<file path="src/rtl/membus_byte_responder.sv">
// Memory-side responder for the byte-serial pin bus.
// It collects a 4-beat address/write word, then returns a 4-beat read word from a small word RAM.
module membus_byte_responder #(
    parameter int          DEPTH_LOG2 = 4,
    parameter logic [31:0] BASE_ADDR  = 32'h0
) (
    input  logic       clk,
    input  logic       rst_n,
    input  logic       frame_start,
    input  logic       bus_rw,
    input  logic [7:0] bus_addr,
    input  logic [7:0] bus_wdata,
    output logic [7:0] bus_rdata,
    output logic       bus_rdata_oe,
    output logic       busy,
    output logic       err
);
    localparam int DEPTH = 1 << DEPTH_LOG2;

    typedef enum logic [3:0] {
        S_IDLE, S_A0, S_A1, S_A2, S_A3, S_D0, S_D1, S_D2, S_D3
    } state_t;

    state_t      state_q, state_d;
    logic [31:0] addr_q, addr_d;
    logic [31:0] wd_q, wd_d;
    logic [31:0] rword_q, rword_d;
    logic        rd_q, rd_d;
    logic        err_q, err_d;
    logic [7:0]  rdata_q, rdata_d;
    logic        oe_q, oe_d;
    logic [31:0] mem_q [DEPTH];

    logic [31:0]           full_addr;
    logic [31:0]           full_wd;
    logic [31:0]           off;
    logic                  hit;
    logic [DEPTH_LOG2-1:0] idx;
    logic                  we;
    logic                  unused_bits;

    // Beat A3 decodes with the live top byte, so the lookup costs no extra cycle.
    always_comb begin
        full_addr = {bus_addr, addr_q[23:0]};
        full_wd   = {bus_wdata, wd_q[23:0]};
        off       = full_addr - BASE_ADDR;
        hit       = (off[31:DEPTH_LOG2+2] == '0);
        idx       = off[DEPTH_LOG2+1:2];
    end

    assign unused_bits = ^{off[1:0], addr_q[31:24], wd_q[31:24]};

    always_comb begin
        state_d = state_q;
        addr_d  = addr_q;
        wd_d    = wd_q;
        rword_d = rword_q;
        rd_d    = rd_q;
        err_d   = err_q;
        we      = 1'b0;
        if (frame_start) begin
            state_d = S_A0;
        end else begin
            case (state_q)
                S_IDLE: state_d = S_IDLE;
                S_A0: begin
                    addr_d[7:0] = bus_addr;
                    wd_d[7:0]   = bus_wdata;
                    state_d     = S_A1;
                end
                S_A1: begin
                    addr_d[15:8] = bus_addr;
                    wd_d[15:8]   = bus_wdata;
                    state_d      = S_A2;
                end
                S_A2: begin
                    addr_d[23:16] = bus_addr;
                    wd_d[23:16]   = bus_wdata;
                    state_d       = S_A3;
                end
                S_A3: begin
                    addr_d[31:24] = bus_addr;
                    wd_d[31:24]   = bus_wdata;
                    rd_d          = bus_rw;
                    state_d       = S_D0;
                    if (!hit) err_d = 1'b1;
                    if (bus_rw) rword_d = hit ? mem_q[idx] : 32'h0;
                    else        we      = hit;
                end
                S_D0:    state_d = S_D1;
                S_D1:    state_d = S_D2;
                S_D2:    state_d = S_D3;
                S_D3:    state_d = S_IDLE;
                default: state_d = S_IDLE;
            endcase
        end
    end

    // Read bytes are set up from next-state values so they appear exactly in Dk.
    always_comb begin
        rdata_d = 8'h00;
        oe_d    = 1'b0;
        if (rd_d) begin
            case (state_d)
                S_D0:    begin rdata_d = rword_d[7:0];   oe_d = 1'b1; end
                S_D1:    begin rdata_d = rword_d[15:8];  oe_d = 1'b1; end
                S_D2:    begin rdata_d = rword_d[23:16]; oe_d = 1'b1; end
                S_D3:    begin rdata_d = rword_d[31:24]; oe_d = 1'b1; end
                default: begin rdata_d = 8'h00;          oe_d = 1'b0; end
            endcase
        end
    end

    always_ff @(posedge clk or negedge rst_n) begin
        if (!rst_n) begin
            state_q <= S_IDLE;
            addr_q  <= '0;
            wd_q    <= '0;
            rword_q <= '0;
            rd_q    <= 1'b0;
            err_q   <= 1'b0;
            rdata_q <= '0;
            oe_q    <= 1'b0;
        end else begin
            state_q <= state_d;
            addr_q  <= addr_d;
            wd_q    <= wd_d;
            rword_q <= rword_d;
            rd_q    <= rd_d;
            err_q   <= err_d;
            rdata_q <= rdata_d;
            oe_q    <= oe_d;
        end
    end

    // Flop-based RAM so that reset can clear every word.
    always_ff @(posedge clk or negedge rst_n) begin
        if (!rst_n) begin
            for (int i = 0; i < DEPTH; i++) mem_q[i] <= '0;
        end else if (we) begin
            mem_q[idx] <= full_wd;
        end
    end

    assign busy         = (state_q != S_IDLE);
    assign err          = err_q;
    assign bus_rdata    = rdata_q;
    assign bus_rdata_oe = oe_q;
endmodule

</file>
<file path="config.mk">
export PLATFORM = asap7
export DESIGN_NAME = membus_byte_responder
export DESIGN_NICKNAME = d
export VERILOG_FILES = /design/src/rtl/membus_byte_responder.sv
export SDC_FILE = /design/constraint.sdc
export NUM_CORES = 1
export LEC_CHECK = 0
export ABC_AREA = 0
export BUFFER_PORTS_ARGS = -buffer_cell BUFx2_ASAP7_75t_R
export CAP_MARGIN = 20
export CORE_MARGIN = 1
export CORE_UTILIZATION = 55
export CORNER = BC
export CTS_BUF_LIST = BUFx16f_ASAP7_75t_R
export DETAILED_ROUTE_END_ITERATION = 7
export PLACE_DENSITY = 0.8
export SETUP_SLACK_MARGIN = 5.0
export SYNTH_ARGS = -nofsm -noshare
export SYNTH_HDL_FRONTEND = slang
export SYNTH_SLANG_ARGS = --single-unit
</file>
<file path="constraint.sdc">
# times in ps, capacitances in fF
create_clock -name clk -period 270 [get_ports clk]
set_input_delay 27 -clock clk [delete_from_list [all_inputs] [get_ports clk]]
set_output_delay 27 -clock clk [all_outputs]
set_load 1 [all_outputs]
</file>
# Yosys cells after proc, flatten, opt, wreduce, memory -nomap -nowiden
# Index checks and enable logic that the tools add are counted.
[totals]
in_bits = 20
output_inout_bits = 11
regBits = 607
word_cells = 73
[op_classes]
n_eq_ne = 11
n_reduce_logical = 8
muxes = 21
n_bitwise = 3
order_cmp = 2
[ops]
columns = ["op", "count"]
rows = [
  ["bitwise mux 512 bit", 1],
  ["2-to-1 mux 32 bit", 7],
  ["binary-select mux 32 bit (select 4 bit)", 1],
  ["demux 32 bit (select 4 bit)", 1],
  ["one-hot mux 8 bit (4 select lines)", 1],
  ["== test 4 x 3 -> 1 bit (second input constant)", 7],
  ["one-hot mux 4 bit (7 select lines)", 1],
  ["logical NOT 26 bit", 1],
  ["== test 4 x 2 -> 1 bit (second input constant)", 2],
  ["2-to-1 mux 8 bit", 1],
  ["2-to-1 mux 1 bit", 7],
  ["AND reduction 2 bit", 3],
  [">= comparator 5 bit (second input constant)", 1],
  ["less-than comparator 5 x 1 -> 1 bit (second input constant)", 1],
  ["NOT 4 -> 5 bit", 1],
  ["== test 4 x 1 -> 1 bit (second input constant)", 1],
  ["== test 4 bit (second input constant)", 1],
  ["2-to-1 mux 4 bit", 1],
  ["nonzero test 4 bit", 1],
  ["OR reduction 4 bit", 1],
  ["AND reduction 3 bit", 1],
  ["NOT 1 bit", 2],
  ["logical AND 1 bit", 1],
]

# Logic depth before layout (Yosys ltp)
[depth]
depth_word = 10
ltp_mapped = 10
depth_no_buf = 6

# Worst setup path after synthesis
# OpenSTA, ideal clock, no wires.
[synth_timing]
kind = "reg-to-reg"
startpoint = "register state_q[2]"
endpoint = "register mem_q[404] (netlist name)"
path_stages_with_launch = 9
required_ps = 254.8
n_path_buf = 2
synth_period_minus_slack_ps = 238.3
arrival_ps = 223.2
path_slack_ps = 31.7
setup_ps = 15.2
path_cell_list = "DFFASRHQNx1 > INVx1 > AND5x2 > NAND2x1 > BUFx2 > OR5x1 > BUFx2 > AND2x2 > AOI21x1"
[synth_via]
elab_chain_cells = 3
[synth_lines]
columns = ["item", "line", "source"]
rows = [
  ["from (decl)", "24", "state_t state_q, state_d;"],
  ["from (signal assigned)", "125", "state_q <= state_d;"],
  ["== test 4 x 3 -> 1 bit", "64", "case (state_q)"],
  ["2-to-1 mux 1 bit", "64", ""],
  ["2-to-1 mux 1 bit", "61", "if (frame_start) begin"],
  ["to (signal, indexed assignment)", "141", "mem_q[idx] <= full_wd;"],
  ["to (decl)", "32", "logic [31:0] mem_q [DEPTH];"],
]
# No other way between the ends.
# A chain may end at the register's enable or synchronous reset.

# Worst setup path in the final report
[layout_timing]
startpoint = "register addr_q[3]"
endpoint = "register rdata_q[7], in the netlist bus_rdata[7]"
[layout_via]
elab_chain_cells = 10
[layout_lines]
columns = ["item", "line", "source"]
rows = [
  ["from (decl)", "25", "logic [31:0] addr_q, addr_d;"],
  ["from (signal assigned)", "126", "addr_q <= addr_d;"],
  ["NOT 4 -> 5 bit (implied by the code)", "87", "if (bus_rw) rword_d = hit ? mem_q[idx] : 32'h0;"],
  ["binary-select mux 32 bit (select 4 bit)", "87", ""],
  ["2-to-1 mux 32 bit (implied by the code) (2 in a row)", "87", ""],
  ["2-to-1 mux 32 bit (2 in a row)", "87", ""],
  ["2-to-1 mux 32 bit", "64", ""],
  ["2-to-1 mux 32 bit", "61", ""],
  ["one-hot mux 8 bit (4 select lines)", "104", "case (state_d)"],
  ["2-to-1 mux 8 bit", "103", "if (rd_d) begin"],
  ["net rdata_d[7]", "30", "logic [7:0] rdata_q, rdata_d;"],
  ["to (signal assigned)", "131", "rdata_q <= rdata_d;"],
  ["to (decl)", "30", ""],
]
# The timed path passes the listed nets, and every way through them passes these cells. The select of a mux whose other input is x is not followed.

==> impl_results.md <==
* Status: finished, violations left
* Failing checks: negative setup slack
* Vias/cell at ~8
* Peak supply drop at approximately 0.011 V
* CP Launch Type: flip-flop
* Initial DRC Count at slightly above 1,000
* Global-route wire length before repair at approximately 16,000 µm
* RePlAce Congestion at ~0.60
* Die width at between 30 and 40 µm
* CTS tree: done
* Yosys warns at 1
* Worst-path clk slew at between 20 and 25 ps
* Num ports at 31
* DRC at 0
* Count of different cell masters after synthesis at 37
* Hold Violations, Final at 0
* Synth-to-Final Area Change at 9.56%
* Worst-path fanout max at between 100 and 150
* Endpoints failing setup at 6
* Die Ht at 31.0 µm
* Total routed wirelength at around 11,000 µm
* Dominant cell type by area after synthesis: DFFASRHQNx1
* Clock Sinks at about 600
* Hold Path Origin: frame_start
* Hold path endpoint: state_q[1]
* Core Util, Final at between 60% and 70%
* Synth Register Bits at approximately 600
* Syn Area/Cell at 0.151 µm²
* Cell row count at around 110
* Crit path DAT at 355 ps
* Power per standard cell area at about 18,000 nW/µm²
* Tmin final at 297 ps
* Fmax at ~3400 MHz
* CP Data Required Time at roughly 330 ps
* H-Tree Depth at 1
* Post-DRT Antenna Nets at 0
* Clock Latency Late Sink at ~70 ps
* DR WL M4 at about 1800 µm
* Gr usage total at between 10% and 20%
* Synth Cell Area at roughly 460 µm²
* Cell with the most instances after synthesis: DFFASRHQNx1
* Worst Hold Depth at 5
* Share of cells above drive strength 1 at 33.3%
* Post-synth top cells: DFFASRHQNx1 (603), NAND2x1 (461), AND2x2 (399)
* Crit path from: addr_q[3]
* Pre-CTS WS at between 10 and 15 ps
* Routed WL per cell at 2.71 µm
* Ys flop type: DFFASRHQNx1
* Routed wl M3 at 5350 µm
* Pre-antenna DRT Iters at 4
* Top cells by area, synth: DFFASRHQNx1 (50%), AOI21x1 (9.7%), NAND2x1 (8.7%), AND2x2 (7.6%), OA211x2 (6.5%)
* Worst r2r src: addr_q[3]
* Pleak at approximately 300 nW
* M2 wire length at 3310 µm
* RSZ-0062 raised after global routing: true
* Hold_ws at a little under 8 ps
* Postcts setup bufs at 0
* Synth Instances at slightly above 3,000
* Register area share after synthesis at roughly half
* Core Area at roughly 830 µm²
* CTS Buf Count at 31
* Crit end category: flip-flop
* Kind of critical path: flip-flop to flip-flop
* Largest net degree at the start of global routing at 141
* Reg-to-reg slack, setup at -27 ps
* Max-slew violations at 0
* Reg2Reg Depth at 6
* Post-route setup slack at -27.2 ps
* # port buffers at 30
* Layout Nets at roughly 3,700
* Grt total ovfl at 0
* Initial Utilization at 55.8%
* # fillers at ~4,100
* RR Endpoint: bus_rdata[7]
* Clk buf depth at 3
* Top cell type's share of synthesized area at about half
* Period utilization at 110%
* Vias in the first global route at around 27,000
* Slew headroom at between 50% and 60%
* Vias at 31,516
* Die ar. at around 960 µm²
* Clk_skew at between 9 and 10 ps
* Worst hold path class: primary input to flip-flop
* Asr flop ratio synth at between 90% and 100%
* MaxCap Viol Count at 0
* CTS root buf: BUFx16f
* Worst Tran Pin Value at ~150 ps
* Total power at around 8.9 mW
* DP HPWL at 6840 µm
* Inserted Diodes at 0
[where the power goes]
part	internal (mW)	leakage [nW]	switching (mW)
Combinational	1.28	211	1.95
Clock	1.10	11.3	1.21
Sequential	3.21	77.5	0.154
Total	5.59	299	3.31
[metrics by stage]
step / cells / area [µm²] / setup TNS (ps)
finish: 3934 / 505 / -120
CTS: 3934 / 505 / 0
global placement: 3827 / 489 / 0
detailed placement: 3827 / 489 / 0
floorplan: 3662 / 487 / 0
global route: 3934 / 505 / 0
[how the worst max path moves through the flow]
stage                               to  slack (ps)  cells after the start
after floorplan             mem_q[404]          32                      8
after global placement       mem_q[34]          11                      7
after detailed placement     mem_q[40]          12                      7
after CTS                 bus_rdata[2]           7                      8
after global routing        mem_q[265]           3                      6
final                     bus_rdata[7]         -27                      6
[sequential cells by signal, summed over array words and instances, names as in the netlist]
signal,cells
addr_q,22
bus_rdata,8
bus_rdata_oe,1
err,1
mem_q,512
rd_q,1
rword_q,30
state_q,4
wd_q,24
[layout make-up]
type | count | area, µm² | share of cell area, %
tie cells | 603 | 26.4 | 5.22
clock buffers | 31 | 9.94 | 1.97
well taps | 266 | 7.76 | 1.54
flip-flops and latches | 603 | 229 | 45.3
repair buffers | 246 | 24.6 | 4.88
clock inverters | 25 | 2.00 | 0.395
inverters | 292 | 12.8 | 2.53
multi-input cells | 1868 | 193 | 38.2
[critical path, cell delays in order, from the launching register on]
cell and delay (ps):
DFFASRHQNx1 55, BUFx24 33, OA211x2 64, OA33x2 28, NAND2x1 18, OAI21x1 11, AO222x2 31
[routing by layer]
metal	vias to the layer above	global-route usage [%]	part of all wire, %
M6	0	0	0.038
M5	4	1.48	1.7
M4	148	2.75	17
M7	-	0	0
M3	2751	27.7	50
M2	17871	33.0	31
M1	10742	-	-
[what timing repair did]
item,4_1_cts,5_1_grt
hold endpoints to repair,340,0
resized for setup,0,1
hold buffers,51,0
endpoints found under the setup margin,0,197
[cell usage in the layout (no fill, tap or decap), drive strengths merged]
cell and count:
OAI21 8, OA33 64, OA22 5, NAND2 462, AO21 10, OR5 16
AND2 400, BUF 277, OA21 175, OR3 5, OAI22 22, NAND3 2
XOR2 1, NOR2 4, CKINVDC 1, INV 316, AND4 21, AND3 11
AO222 5, TIEHI 603, AND5 4, AO22 1, AOI21 384, OA211 257
OR2 3, DFFASRHQN 603, AO32 1, OR4 4, AO221 3
[cell families (layout without fill, tap and decap cells)]
family	Yosys count	after routing	synth area share, %
XOR/XNOR	1	1	0.0348
flip-flops	603	603	49.6
AND/OR/NAND/NOR	932	932	18.1
other	1	603	0.00949
buffers and inverters	588	594	8.55
AO/OA/AOI/OAI	935	935	23.7
No activity file was read; power rests on OpenSTA's default activity.
